==> src/rtl/acc_cpu_pkg.sv <==
// Opcodes, FSM state type and decode helper shared by the acc_cpu_gen2 slice.
// Define CPU_MUL_EN to make opcode 4 a memory-operand MUL; otherwise it decodes as illegal.
package acc_cpu_pkg;

  localparam int unsigned OP_W = 4;

  localparam logic [OP_W-1:0] OP_LOD = 4'd0;
  localparam logic [OP_W-1:0] OP_STO = 4'd1;
  localparam logic [OP_W-1:0] OP_ADD = 4'd2;
  localparam logic [OP_W-1:0] OP_SUB = 4'd3;
  localparam logic [OP_W-1:0] OP_MUL = 4'd4;
  localparam logic [OP_W-1:0] OP_AND = 4'd5;
  localparam logic [OP_W-1:0] OP_JMP = 4'd6;
  localparam logic [OP_W-1:0] OP_JMZ = 4'd7;
  localparam logic [OP_W-1:0] OP_NOP = 4'd8;
  localparam logic [OP_W-1:0] OP_HLT = 4'd9;
  localparam logic [OP_W-1:0] OP_OR  = 4'd10;
  localparam logic [OP_W-1:0] OP_XOR = 4'd11;
  localparam logic [OP_W-1:0] OP_JMN = 4'd12;
  localparam logic [OP_W-1:0] OP_JMC = 4'd13;
  localparam logic [OP_W-1:0] OP_LDI = 4'd14;
  localparam logic [OP_W-1:0] OP_ILL = 4'd15;

  typedef enum logic [2:0] {
    FETCH  = 3'd0,
    DECODE = 3'd1,
    EXEC   = 3'd2,
    WB     = 3'd3,
    HALT   = 3'd4
  } state_t;

  // Opcodes that read M[operand] in EXEC and complete in WB.
  function automatic logic is_mem_op(input logic [OP_W-1:0] op);
    case (op)
      OP_LOD, OP_STO, OP_ADD, OP_SUB, OP_AND, OP_OR, OP_XOR: is_mem_op = 1'b1;
`ifdef CPU_MUL_EN
      OP_MUL: is_mem_op = 1'b1;
`endif
      default: is_mem_op = 1'b0;
    endcase
  endfunction

endpackage

==> src/rtl/acc_cpu_alu.sv <==
// Combinational accumulator ALU for the WB stage; carry_we flags the ops that own the carry flag.
// The multiplier exists only when CPU_MUL_EN is defined.
module acc_cpu_alu
  import acc_cpu_pkg::*;
#(
  parameter int unsigned DATA_W = 10
) (
  input  logic [OP_W-1:0]   op,
  input  logic [DATA_W-1:0] acc,
  input  logic [DATA_W-1:0] operand,
  output logic [DATA_W-1:0] result,
  output logic              carry_out,
  output logic              carry_we
);

  logic [DATA_W:0] sum;
  logic [DATA_W:0] diff;

  assign sum  = {1'b0, acc} + {1'b0, operand};
  // Top bit of the widened difference is the borrow (acc < operand).
  assign diff = {1'b0, acc} - {1'b0, operand};

`ifdef CPU_MUL_EN
  logic [2*DATA_W-1:0] prod;
  assign prod = (2*DATA_W)'(acc) * (2*DATA_W)'(operand);
`endif

  always_comb begin
    result    = acc;
    carry_out = 1'b0;
    carry_we  = 1'b0;
    case (op)
      OP_LOD: result = operand;
      OP_ADD: begin
        {carry_out, result} = sum;
        carry_we = 1'b1;
      end
      OP_SUB: begin
        {carry_out, result} = diff;
        carry_we = 1'b1;
      end
`ifdef CPU_MUL_EN
      OP_MUL: begin
        result    = prod[DATA_W-1:0];
        carry_out = |prod[2*DATA_W-1:DATA_W];
        carry_we  = 1'b1;
      end
`endif
      OP_AND: result = acc & operand;
      OP_OR:  result = acc | operand;
      OP_XOR: result = acc ^ operand;
      default: ;
    endcase
  end

endmodule

==> src/rtl/acc_cpu_gen2.sv <==
// Second-generation accumulator CPU: FETCH/DECODE/EXEC/WB/HALT sequencer around acc_cpu_alu.
// Optional MUL instruction controlled by the CPU_MUL_EN macro.
module acc_cpu_gen2
  import acc_cpu_pkg::*;
#(
  parameter int unsigned ADDR_W = 6,
  parameter int unsigned DATA_W = 10
) (
  input  logic              clk,
  input  logic              rst,
  output logic [ADDR_W-1:0] mem_addr,
  output logic              mem_we,
  output logic [DATA_W-1:0] mem_wdata,
  input  logic [DATA_W-1:0] mem_rdata,
  output logic [ADDR_W-1:0] pc,
  output logic [DATA_W-1:0] acc,
  output logic              carry,
  output logic              halted,
  output logic              illegal
);

  if (DATA_W != OP_W + ADDR_W) begin : g_width_check
    $error("acc_cpu_gen2: DATA_W must equal 4 + ADDR_W");
  end

  state_t            state, state_next;
  logic [DATA_W-1:0] ir, ir_next;
  logic [ADDR_W-1:0] pc_next;
  logic [DATA_W-1:0] acc_next;
  logic              carry_next, illegal_next;

  logic [OP_W-1:0]   opcode;
  logic [ADDR_W-1:0] operand;
  logic [DATA_W-1:0] alu_result;
  logic              alu_carry, alu_carry_we;

  assign opcode  = ir[DATA_W-1 -: OP_W];
  assign operand = ir[ADDR_W-1:0];

  acc_cpu_alu #(.DATA_W(DATA_W)) u_alu (
    .op        (opcode),
    .acc       (acc),
    .operand   (mem_rdata),
    .result    (alu_result),
    .carry_out (alu_carry),
    .carry_we  (alu_carry_we)
  );

  // State and architectural registers; reset overrides any pending store or halt.
  always_ff @(posedge clk) begin
    if (rst) begin
      state   <= FETCH;
      pc      <= '0;
      ir      <= '0;
      acc     <= '0;
      carry   <= 1'b0;
      halted  <= 1'b0;
      illegal <= 1'b0;
    end else begin
      state   <= state_next;
      pc      <= pc_next;
      ir      <= ir_next;
      acc     <= acc_next;
      carry   <= carry_next;
      halted  <= (state_next == HALT);
      illegal <= illegal_next;
    end
  end

  // Next-state, register updates and memory port drive.
  always_comb begin
    state_next   = state;
    pc_next      = pc;
    ir_next      = ir;
    acc_next     = acc;
    carry_next   = carry;
    illegal_next = illegal;
    mem_addr     = '0;
    mem_we       = 1'b0;
    mem_wdata    = '0;
    if (!rst) begin
      case (state)
        FETCH: begin
          mem_addr   = pc;
          state_next = DECODE;
        end
        DECODE: begin
          ir_next    = mem_rdata;
          pc_next    = pc + ADDR_W'(1);
          state_next = EXEC;
        end
        EXEC: begin
          state_next = FETCH;
          if (is_mem_op(opcode)) begin
            mem_addr   = operand;
            state_next = WB;
          end else begin
            case (opcode)
              OP_JMP: pc_next = operand;
              OP_JMZ: if (acc == '0) pc_next = operand;
              OP_JMN: if (acc[DATA_W-1]) pc_next = operand;
              OP_JMC: if (carry) pc_next = operand;
              OP_LDI: acc_next = DATA_W'(operand);
              OP_NOP: ;
              OP_HLT: state_next = HALT;
              default: begin
                illegal_next = 1'b1;
                state_next   = HALT;
              end
            endcase
          end
        end
        WB: begin
          if (opcode == OP_STO) begin
            mem_addr  = operand;
            mem_we    = 1'b1;
            mem_wdata = acc;
          end
          acc_next = alu_result;
          if (alu_carry_we) carry_next = alu_carry;
          state_next = FETCH;
        end
        HALT: ;
        default: state_next = FETCH;
      endcase
    end
  end

endmodule
==> config.mk <==
export PLATFORM = ihp-sg13g2
export DESIGN_NAME = acc_cpu_gen2
export DESIGN_NICKNAME = d
export VERILOG_FILES = /design/src/rtl/acc_cpu_pkg.sv /design/src/rtl/acc_cpu_alu.sv /design/src/rtl/acc_cpu_gen2.sv
export SDC_FILE = /design/constraint.sdc
export NUM_CORES = 1
export LEC_CHECK = 0
export BUFFER_PORTS_ARGS = -buffer_cell sg13g2_buf_4
export CORE_ASPECT_RATIO = 1.2
export CORE_MARGIN = 25
export CORE_UTILIZATION = 25
export CTS_BUF_LIST = sg13g2_buf_4 sg13g2_buf_8
export DETAILED_ROUTE_END_ITERATION = 12
export GPL_ROUTABILITY_DRIVEN = 0
export PLACE_DENSITY = 0.5
export SETUP_SLACK_MARGIN = 0.5
export SYNTH_ARGS = -nofsm -noshare
export SYNTH_HDL_FRONTEND = slang
export SYNTH_SLANG_ARGS = --single-unit
==> constraint.sdc <==
create_clock -name clk -period 2.8 [get_ports clk]
set_input_delay 0.14 -clock clk [delete_from_list [all_inputs] [get_ports clk]]
set_output_delay 0.14 -clock clk [all_outputs]
set_load 0.005 [all_outputs]
== Word-level counts from Yosys, hierarchy flattened ==
Cells that the tools add are included.
Cells by class
  add/sub/neg operators: 3
  eq/ne operators: 25
  multiplexer cells: 29
  bitwise gates (word level): 5
  reductions and logical operators: 13
Operator list (count)
  case mux 10 bit (6 select lines): 1
  2-to-1 mux 10 bit: 5
  2-to-1 mux 6 bit: 7
  == test 4 bit (second input constant): 7
  case mux 6 bit (4 select lines): 1
  case mux 10 bit (2 select lines): 1
  case mux 6 bit (3 select lines): 1
  OR reduction 7 bit: 2
  == test 4 x 3 -> 1 bit (second input constant): 3
  case mux 3 bit (4 select lines): 1
  case mux 6 bit (2 select lines): 1
  adder 10 x 10 -> 11 bit: 1
  subtractor 10 x 10 -> 11 bit: 1
  bitwise AND 10 bit: 1
  zero test 10 bit: 1
  bitwise OR 10 bit: 1
  XOR 10 bit: 1
  2-to-1 mux 3 bit: 3
  inequality test 3 bit (second input constant): 3
  == test 4 x 2 -> 1 bit (second input constant): 2
  2-to-1 mux 1 bit: 7
  inequality test 7 x 1 -> 1 bit (second input constant): 1
  adder 6 x 1 -> 6 bit (second input constant): 1
  == test 3 x 2 -> 1 bit (second input constant): 2
  other kinds (17): 20
Word-level totals
  bits in registers: 32
  input bits: 12
  output and inout port bits: 36
  word-level logic and storage cells: 82

== Logic depth before layout (Yosys ltp) ==
Gate-level depths: netlist of the first run.
  word-level depth: 9
  depth in mapped cells: 11
  mapped depth without buffers: 9

== Cells and area by module ==
A second synthesis of the first run with hierarchy kept.
Second synthesis, totals
  cells, all modules: 511
  area, all modules: 6232.0 µm²
Modules (own cells, without submodules)
  acc_cpu_gen2: times used 1, cells each 234, area each 3512.5 µm², sequential area each 1567.6 µm²
  acc_cpu_alu: times used 1, cells each 277, area each 2719.6 µm², sequential area each 0.0 µm²

== Worst setup path after synthesis of the first run ==
No wires, ideal clock.
  path kind: flip-flop to flip-flop
  from: register acc[1]
  to: register acc[9]
  library setup time: 0.134 ns
  arrival: 1.406 ns
  required time: 2.666 ns
  path slack: 1.259 ns
  cell stages (with the launch flop): 11
  buffers on the path: 1
  period minus slack after synthesis: 1.541 ns
  cells stage by stage: dfrbpq_1 buf_8 nand2b_2 a221oi_1 a21oi_2 a21o_2 a221oi_1 a21oi_2 xnor2_1 a221oi_1 a221oi_1
On the way
  cells in the longest elaborated chain, start to end: 3
  elaborated cells between the ends (all ways): 4
  classes of those cells: add/sub (2); mux (2)
RTL lines
  start: declaration: line acc_cpu_gen2.sv:16  | output logic [DATA_W-1:0] acc,
  start signal: assignment: line acc_cpu_gen2.sv:63  | acc <= acc_next;
  subtractor 10 x 10 -> 11 bit / adder 10 x 10 -> 11 bit (equally long branches): line acc_cpu_alu.sv:21, acc_cpu_alu.sv:19
  case mux 10 bit (6 select lines) *: line acc_cpu_alu.sv:32  | case (op)
  case mux 10 bit (2 select lines) *: line acc_cpu_gen2.sv:82  | case (state)
Every way passes the cells marked *; elsewhere a longest branch is shown, timed or not.
A chain may end at the register's enable or synchronous reset.

== Final worst setup path of the first run ==
  from: register state[1]
  to: output port mem_addr[4]
On the way
  cells in the longest elaborated chain, start to end: 3
  elaborated cells between the ends (all ways): 5
  classes of those cells: eq/ne (2); mux (2); reduce/logical (1)
RTL lines
  start: declaration: line acc_cpu_gen2.sv:26  | state_t state, state_next;
  start signal: assignment: line acc_cpu_gen2.sv:60  | state <= state_next;
  == test 3 x 2 -> 1 bit / zero test 3 bit (equally long branches): line acc_cpu_gen2.sv:82
  case mux 6 bit (3 select lines) *: line acc_cpu_gen2.sv:82
  2-to-1 mux 6 bit *: line acc_cpu_gen2.sv:81  | if (!rst) begin
  end: declaration: line acc_cpu_gen2.sv:11  | output logic [ADDR_W-1:0] mem_addr,
Marked as above.

==> impl_metrics.prom, run 1 <==
# TYPE chip_impl_metric gauge
chip_impl_metric{name="rr_worst_depth",unit=""} 11
chip_impl_metric{name="grt_antenna_before_repair",unit=""} 0
chip_impl_metric{name="achievable_freq",unit="GHz"} 0.516
chip_impl_metric{name="timing.clock.skew",unit="ns"} 0.00499
chip_impl_metric{name="max-clock-path-buffers",unit=""} 2
chip_impl_metric{name="maximum_vdd_drop",unit="mV"} 2.99
chip_impl_metric{name="worstSkewPairLatency",unit="ns"} 0.17
chip_impl_metric{name="route.vias.total",unit=""} 3614
chip_impl_info{name="cts_tree",value="done"} 1
chip_impl_metric{name="report.final.hold_viol_count",unit=""} 0
chip_impl_metric{name="viasPerCell",unit=""} 6.31
chip_impl_metric{name="tritoncts.num_buffers",unit=""} 9
chip_impl_info{name="critical_path.reg2reg.endpoint",value="acc[9]"} 1
chip_impl_metric{name="initial_utilization",unit=""} 0.258
chip_impl_metric{name="fanout_violations",unit=""} 0
chip_impl_info{name="worstSetupStartpointType",value="register"} 1
chip_impl_metric{name="die-height",unit="um"} 217
chip_impl_metric{name="post_route_cells_drive_above_1_share",unit=""} 0.115
chip_impl_metric{name="timing.max_cap.violations",unit=""} 0
chip_impl_metric{name="timing_max_transition_violations_final",unit=""} 0
chip_impl_metric{name="yosys-mux-area-fraction",unit=""} 0.0125
chip_impl_metric{name="hold_path_cells",unit=""} 2
chip_impl_metric{name="reg2reg_setup_slack",unit="ns"} 0.97
chip_impl_metric{name="yosysUniqueCellTypes",unit=""} 34
chip_impl_info{name="cp_cell_instances",value="nor2b_1 -> and2_1 -> nand2_1 -> nand2_1 -> a22oi_1 -> o21ai_1 -> a22oi_1 -> nor2_1 -> buf_4"} 1
chip_impl_metric{name="synth_xor_xnor_area_share",unit=""} 0.0374
chip_impl_info{name="hold_path_class",value="primary input to register"} 1
chip_impl_metric{name="powerDensity",unit="nW/um^2"} 199
chip_impl_metric{name="critical_path_buf_inv_count",unit=""} 1
chip_impl_metric{name="nNetsFinal",unit=""} 587
chip_impl_metric{name="route.detailed.wl_per_inst",unit="um"} 27.3
chip_impl_metric{name="wire_length_of_the_first_global_routing_pass",unit="mm"} 23.6
chip_impl_metric{name="synth-compound-area-share",unit=""} 0.276
chip_impl_metric{name="flow.area_growth_from_synthesis",unit="%"} 17.2
chip_impl_metric{name="tapcell.inserted",unit=""} 0
chip_impl_info{name="worst_path_cell_with_the_longest_stage_delay",value="o21ai_1"} 1
chip_impl_info{name="worst_setup_path_end_kind",value="primary output"} 1
chip_impl_metric{name="globalRoute.totalOverflow",unit=""} 0
chip_impl_metric{name="routed_wirelength",unit="mm"} 15.7
chip_impl_metric{name="drt_first_iter_violations",unit=""} 206
chip_impl_metric{name="synthesis.area",unit="sq um"} 5820
chip_impl_metric{name="grtUsageTotal",unit=""} 0.0505
chip_impl_metric{name="highest_fanout_seen_on_the_critical_path",unit=""} 8
chip_impl_metric{name="clk_pin_slew_worst_paths",unit="ns"} 0.03
chip_impl_metric{name="die_w",unit="um"} 189
chip_impl_metric{name="worst-endpoint-required",unit="ns"} 2.66
chip_impl_info{name="criticalPathCategory",value="register to primary output"} 1
chip_impl_metric{name="io_pins",unit=""} 48
chip_impl_metric{name="cts_max_level",unit=""} 3
chip_impl_metric{name="post_cts.repair.setup_buffers",unit=""} 0
chip_impl_metric{name="num_rows",unit=""} 43
chip_impl_info{name="timing.hold.worst_endpoint",value="acc[9]"} 1
chip_impl_metric{name="setup_viol",unit=""} 0
chip_impl_metric{name="die_area",unit="sq um"} 41100
chip_impl_metric{name="synth-seq-cells",unit=""} 32
chip_impl_metric{name="grt_pass1_vias",unit=""} 3451
chip_impl_metric{name="drt.antenna.violating_nets",unit=""} 0
chip_impl_metric{name="report.power.total",unit="mW"} 1.36
chip_impl_metric{name="yosys_warnings",unit=""} 1
chip_impl_metric{name="setup_total_negative_slack",unit="ns"} 0
chip_impl_metric{name="slew_headroom",unit=""} 0.793
chip_impl_info{name="worstReg2RegStart",value="acc[0]"} 1
chip_impl_metric{name="core_region_area",unit="sq um"} 22500
chip_impl_metric{name="cts_num_sinks",unit=""} 32
chip_impl_metric{name="cells_after_synthesis",unit=""} 491
chip_impl_metric{name="synthesis.area_per_instance",unit="sq um"} 11.9
chip_impl_info{name="rsz0062_at_grt",value="no"} 1
chip_impl_info{name="run_status",value="completed"} 1
chip_impl_metric{name="shortest_period_the_worst_path_allows",unit="ns"} 1.94
chip_impl_info{name="clock-root-buffer",value="buf_8"} 1
chip_impl_info{name="worstHoldStart",value="rst"} 1
chip_impl_metric{name="numPortBuffers",unit=""} 47
chip_impl_metric{name="worstPathArrival",unit="ns"} 1.80
chip_impl_info{name="worst_path_dominant_cell_family",value="simple AND/OR/NAND/NOR gates"} 1
chip_impl_metric{name="antenna_cells",unit=""} 0
chip_impl_metric{name="static-leakage-power",unit="nW"} 996
chip_impl_metric{name="detailedPlacementHpwl",unit="mm"} 12.7
chip_impl_metric{name="timing.final.crit_share",unit=""} 0.692
chip_impl_info{name="synth_comb_area_leader",value="simple AND/OR/NAND/NOR gates"} 1
chip_impl_metric{name="synth-seq-area-share",unit=""} 0.269
chip_impl_metric{name="tightest_slew",unit="ns"} 0.520
chip_impl_metric{name="synthSimpleGateAreaFrac",unit=""} 0.306
chip_impl_metric{name="worst_path_largest_cell_delay",unit="ns"} 0.31
chip_impl_metric{name="post-route-drc-count",unit=""} 0
chip_impl_metric{name="grt_max_degree",unit=""} 9
chip_impl_metric{name="detail_route.first_pass.iterations",unit=""} 4
[stage by stage]
stage          hold slack, ns  setup slack [ns]  instances  utilization  cell area (sq um)
6_report                0.130             0.862        573        0.303               6820
3_3_place_gp            0.292             0.763        564        0.293               6600
3_5_place_dp            0.304             0.776        564        0.293               6600
2_1_floorplan           0.246              1.26        522            -               6050
4_1_cts                 0.111             0.578        573        0.302               6810
5_1_grt                 0.109             0.615        573        0.303               6820
[how the worst max path moves through the flow]
stage	from	to	slack, ns	cells after the start
2_1_floorplan	acc[1]	acc[9]	1.26	10
3_3_place_gp	state[1]	mem_wdata[1]	0.76	7
3_5_place_dp	state[1]	mem_wdata[1]	0.78	7
4_1_cts	state[1]	mem_wdata[1]	0.58	7
5_1_grt	state[1]	mem_addr[0]	0.61	9
6_report	state[1]	mem_addr[4]	0.86	9
[cells in the mapped netlist]
cell type | instances | area [sq um]
a21oi_1 | 46 | 417
nor4_1 | 7 | 76.2
a22oi_1 | 21 | 228
nand2b_2 | 1 | 14.5
inv_1 | 24 | 131
nor2_1 | 51 | 370
xor2_1 | 5 | 72.6
nand3_1 | 12 | 109
or4_1 | 1 | 14.5
nand3b_1 | 1 | 12.7
or3_1 | 5 | 63.5
a21o_1 | 10 | 127
buf_1 | 31 | 225
xnor2_1 | 10 | 145
nor3_1 | 11 | 99.8
o21ai_1 | 52 | 472
nor2b_1 | 11 | 99.8
buf_8 | 4 | 94.3
tiehi | 1 | 7.26
mux2_1 | 4 | 72.6
a21o_2 | 1 | 14.5
nand2_1 | 71 | 515
buf_4 | 1 | 14.5
a221oi_1 | 20 | 290
and2_1 | 20 | 181
dfrbpq_1 | 32 | 1570
nand2b_1 | 13 | 118
a21oi_2 | 4 | 58.1
and3_2 | 1 | 12.7
buf_2 | 11 | 99.8
or2_1 | 3 | 27.2
nand4_1 | 3 | 32.7
nor2_2 | 1 | 10.9
and3_1 | 2 | 25.4
[cells in the final DEF, fill, tap and decap left out, drive strengths merged]
cell type	Yosys	layout
or4	1	1
nor2b	11	11
nor4	7	7
a22oi	21	21
a21o	11	11
xnor2	10	10
nand3b	1	1
or2	3	3
tiehi	1	32
dfrbpq	32	32
and3	3	3
or3	5	5
inv	24	24
and2	20	20
nor3	11	11
xor2	5	5
o21ai	52	52
a21oi	50	50
nand3	12	12
nand2b	14	14
nand2	71	71
nor2	52	52
nand4	3	3
buf	47	98
mux2	4	4
a221oi	20	20
[layout make-up]
class / count / area [sq um]
Fill cell: 1606 / 15700
Multi-Input combinational cell: 387 / 3690
Sequential cell: 32 / 1570
Timing Repair Buffer: 89 / 989
Tie cell: 32 / 232
Clock buffer: 9 / 212
Inverter: 24 / 131
[worst reg2reg max path, stage delays in order, from the launching register on]
cell	delay (ns)
dfrbpq_1	0.18
buf_1	0.15
buf_1	0.13
a22oi_1	0.12
nor2_1	0.08
a21o_1	0.11
a221oi_1	0.22
o21ai_1	0.16
a221oi_1	0.20
nor2_1	0.08
mux2_1	0.13
a221oi_1	0.13
[cells by family (layout without fill, tap and decap cells)]
logic type / count (synthesis) / after routing
AND/OR/NAND/NOR: 214 / 214
AO/OA/AOI/OAI: 154 / 154
buffers and inverters: 71 / 122
flip-flops: 32 / 32
XOR/XNOR: 15 / 15
multiplexers: 4 / 4
other: 1 / 32
[power by group]
group / switching (mW) / total, mW / internal (mW)
logic: 0.196 / 0.303 / 0.106
registers: 0.0243 / 0.684 / 0.660
clock network: 0.136 / 0.372 / 0.235
total: 0.357 / 1.36 / 1.00
[sequential cells by signal, indices dropped and copies added, names as in the netlist]
name and flops:
state 3, ir 10, pc 6, carry 1, acc 10, halted 1, illegal 1
[what timing repair did]
| item | CTS | global route |
|---|---|---|
| hold endpoints to repair | 0 | 0 |
| hold buffers | 0 | 0 |
| resized for setup | 0 | 1 |
| endpoints found under the setup margin | 0 | 7 |
[metal layers]
layer | global-route usage | share of wire | wire length [um]
Metal2 | 0.128 | 0.53 | 8230
Metal3 | 0.0794 | 0.45 | 7060
Metal4 | 0 | 0.024 | 369
Metal5 | 0 | 0 | 0
Note: power is estimated with default switching activity, not from simulation.
==> run 2, diff against run 1 <==
--- a/config.mk
+++ b/config.mk
@@ -12,7 +12,7 @@
 export CTS_BUF_LIST = sg13g2_buf_4 sg13g2_buf_8
 export DETAILED_ROUTE_END_ITERATION = 12
 export GPL_ROUTABILITY_DRIVEN = 0
-export PLACE_DENSITY = 0.5
+export PLACE_DENSITY = 0.52
 export SETUP_SLACK_MARGIN = 0.5
 export SYNTH_ARGS = -nofsm -noshare
 export SYNTH_HDL_FRONTEND = slang
==> constraint.sdc (replaced) <==
create_clock -name clk -period 1.7 [get_ports clk]
set_input_delay 0.085 -clock clk [delete_from_list [all_inputs] [get_ports clk]]
set_output_delay 0.085 -clock clk [all_outputs]
set_load 0.005 [all_outputs]
==> impl_metrics.prom, run 2 (synthesis gave the netlist of run 1 again) <==
# TYPE chip_impl_metric gauge
chip_impl_metric{name="worst-endpoint-required",unit="ns"} 1.76
chip_impl_info{name="cp_cell_instances",value="nand2b_1 -> a221oi_1 -> buf_2 -> o21ai_1 -> a21o_2 -> a21oi_2 -> o21ai_1 -> a221oi_1 -> xnor2_1 -> a21o_1"} 1
chip_impl_metric{name="detailedPlacementHpwl",unit="mm"} 12.9
chip_impl_metric{name="p_sw_frac",unit=""} 0.268
chip_impl_metric{name="worst_path_largest_cell_delay",unit="ns"} 0.22
chip_impl_metric{name="grt_antenna_before_repair",unit=""} 0
chip_impl_metric{name="rr_worst_depth",unit=""} 10
chip_impl_metric{name="clk_pin_slew_worst_paths",unit="ns"} 0.03
chip_impl_info{name="criticalPathCategory",value="register to register"} 1
chip_impl_metric{name="route.vias.total",unit=""} 3946
chip_impl_info{name="cts_tree",value="done"} 1
chip_impl_metric{name="tightest_slew",unit="ns"} 0.522
chip_impl_info{name="hold_path_class",value="primary input to register"} 1
chip_impl_metric{name="report.final.hold_viol_count",unit=""} 0
chip_impl_metric{name="initial_utilization",unit=""} 0.258
chip_impl_info{name="worstSetupStartpointType",value="register"} 1
chip_impl_info{name="rsz0062_at_grt",value="yes"} 1
chip_impl_info{name="largest_registers",value="acc: 10 flops, ir: 10 flops, pc: 6 flops"} 1
chip_impl_metric{name="postPlaceCellArea",unit="sq um"} 6830
chip_impl_metric{name="slew_headroom",unit=""} 0.792
chip_impl_metric{name="io_pins",unit=""} 48
chip_impl_metric{name="die-height",unit="um"} 217
chip_impl_info{name="critical_path.reg2reg.endpoint",value="acc[8]"} 1
chip_impl_metric{name="worstSkewPairLatency",unit="ns"} 0.17
chip_impl_metric{name="timing.clock.skew",unit="ns"} 0.00435
chip_impl_metric{name="die_w",unit="um"} 189
chip_impl_metric{name="report.power.total",unit="mW"} 2.39
chip_impl_info{name="layout_common_cells",value="buf_1 (83), nand2_1 (68), o21ai_1 (52)"} 1
chip_impl_metric{name="grtUsageTotal",unit=""} 0.0538
chip_impl_metric{name="drt_first_iter_violations",unit=""} 229
chip_impl_metric{name="share_comb_of_total_power",unit=""} 0.259
chip_impl_info{name="worstReg2RegStart",value="acc[0]"} 1
chip_impl_metric{name="post_route_cells_drive_above_1_share",unit=""} 0.194
chip_impl_metric{name="detail_route.first_pass.iterations",unit=""} 4
chip_impl_metric{name="wire_length_of_the_first_global_routing_pass",unit="mm"} 25.6
chip_impl_metric{name="post-route-drc-count",unit=""} 0
chip_impl_metric{name="route.detailed.wl_per_inst",unit="um"} 25.5
chip_impl_metric{name="wl_metal2",unit="mm"} 8.61
chip_impl_metric{name="setup_total_negative_slack",unit="ns"} 0
chip_impl_metric{name="cts_max_level",unit=""} 3
chip_impl_metric{name="maximum_vdd_drop",unit="mV"} 3.58
chip_impl_info{name="worst_setup_path_endpoint",value="acc[8]"} 1
chip_impl_metric{name="worstPathArrival",unit="ns"} 1.64
chip_impl_metric{name="reg2reg_setup_slack",unit="ns"} 0.12
chip_impl_info{name="clock-root-buffer",value="buf_8"} 1
chip_impl_metric{name="cts.hold.buffers_added",unit=""} 0
chip_impl_metric{name="fill_cells",unit=""} 1583
chip_impl_metric{name="power.share.clock",unit=""} 0.270
chip_impl_metric{name="timing_max_transition_violations_final",unit=""} 0
chip_impl_metric{name="multiInputGateArea",unit="sq um"} 3800
chip_impl_info{name="worst_path_cell_with_the_longest_stage_delay",value="a221oi_1"} 1
chip_impl_info{name="critical_path.startpoint",value="acc[0]"} 1
chip_impl_metric{name="grt_pass1_vias",unit=""} 3937
chip_impl_metric{name="p_switching",unit="mW"} 0.642
chip_impl_metric{name="ff_latch_area",unit="sq um"} 1580
chip_impl_metric{name="metal4_length",unit="um"} 701
chip_impl_metric{name="num_rows",unit=""} 43
chip_impl_metric{name="share_seq_of_total_power",unit=""} 0.472
chip_impl_info{name="final_common_cell",value="buf_1"} 1
chip_impl_metric{name="antenna_cells",unit=""} 0
chip_impl_metric{name="static-leakage-power",unit="nW"} 954
chip_impl_info{name="run_status",value="completed"} 1
chip_impl_metric{name="flow.area_growth_from_synthesis",unit="%"} 31.7
chip_impl_metric{name="nNetsFinal",unit=""} 655
chip_impl_metric{name="internal_power",unit="mW"} 1.75
chip_impl_metric{name="fanout_violations",unit=""} 0
chip_impl_metric{name="core_region_area",unit="sq um"} 22500
chip_impl_metric{name="timing.final.crit_share",unit=""} 0.929
chip_impl_metric{name="routed_wirelength",unit="mm"} 16.5
chip_impl_metric{name="tritoncts.num_buffers",unit=""} 9
chip_impl_metric{name="viasPerCell",unit=""} 6.09
chip_impl_metric{name="timing.max_cap.violations",unit=""} 0
chip_impl_metric{name="layout.core_utilization",unit=""} 0.340
chip_impl_metric{name="achievable_freq",unit="GHz"} 0.633
chip_impl_metric{name="wire_length_on_metal3",unit="mm"} 7.19
chip_impl_metric{name="tapcell.inserted",unit=""} 0
chip_impl_metric{name="grt_max_degree",unit=""} 9
chip_impl_metric{name="cts_num_sinks",unit=""} 32
chip_impl_info{name="worst_setup_path_end_kind",value="register"} 1
chip_impl_metric{name="die_area",unit="sq um"} 41100
chip_impl_metric{name="shortest_period_the_worst_path_allows",unit="ns"} 1.58
chip_impl_metric{name="highest_fanout_seen_on_the_critical_path",unit=""} 6
chip_impl_metric{name="setup_viol",unit=""} 0
chip_impl_metric{name="numPortBuffers",unit=""} 47
chip_impl_metric{name="max-clock-path-buffers",unit=""} 2
chip_impl_metric{name="drt.antenna.violating_nets",unit=""} 0
chip_impl_metric{name="final_cell_area",unit="sq um"} 7660
chip_impl_metric{name="powerDensity",unit="nW/um^2"} 312
chip_impl_metric{name="globalRoute.totalOverflow",unit=""} 0
## run 2: changes by cell type in the layout (fill, tap and decap cells not counted), sizes merged
cell | before | now
inv | 24 | 31
buf | 98 | 166
## run 2: how the worst min path moves through the flow
stage / end / slack (ns) / cells past startpoint / from
floorplan: ir[3] / 0.19 / 2 / mem_rdata[3]
global placement: ir[3] / 0.28 / 3 / mem_rdata[3]
detailed placement: ir[3] / 0.29 / 3 / mem_rdata[3]
CTS: ir[3] / 0.1 / 3 / mem_rdata[3]
global route: ir[8] / 0.1 / 3 / mem_rdata[8]
finish: ir[3] / 0.11 / 3 / mem_rdata[3]
## run 2: power by group through the flow
stage | registers [mW] | logic (mW) | clock network (mW)
2_1_floorplan | 1.11 | 0.375 | 0
3_3_place_gp | 1.14 | 0.527 | 0
3_5_place_dp | 1.14 | 0.530 | 0
4_1_cts | 1.13 | 0.595 | 0.663
5_1_grt | 1.14 | 0.687 | 0.704
6_report | 1.13 | 0.620 | 0.645
## run 2: timing repair
item	CTS	global route
setup buffers	34	10
pin swaps	34	15
endpoints found under the setup margin	34	35
resized for setup	43	13
## run 2: routing by layer
layer | part of all wire | up-vias | GRT usage
Metal1 | - | 2000 | -
Metal4 | 0.042 | 3 | 0.000427
Metal3 | 0.44 | 134 | 0.0850
Metal5 | 0.00079 | - | 0
Metal2 | 0.52 | 1809 | 0.135
## run 2: per-stage QoR
stage,setup WS (ns),std cells,hold WS [ns]
after global placement,0.124,588,0.283
after floorplan,0.168,522,0.191
final,0.121,648,0.108
after global routing,0.0164,648,0.0966
after detailed placement,0.0893,588,0.291
after CTS,0.144,638,0.0972
## run 2: critical path: cells and delay by family, from the launching register on
kind / cells / cell delay (ns)
and+or+nand+nor: 1 / 0.11
buffers and inverters: 1 / 0.13
DFF: 1 / 0.20
AOI/OAI and AO/OA: 7 / 0.88
xor gates and xnor gates: 1 / 0.13
## run 2: cell type report
type                       instances  share of cell area
sequential                        32               0.207
timing repair buffer             157               0.216
clock inverter                     7             0.00497
multi-input combinational        387               0.496
clock buffer                       9              0.0277
tie                               32              0.0303
inverter                          24              0.0180
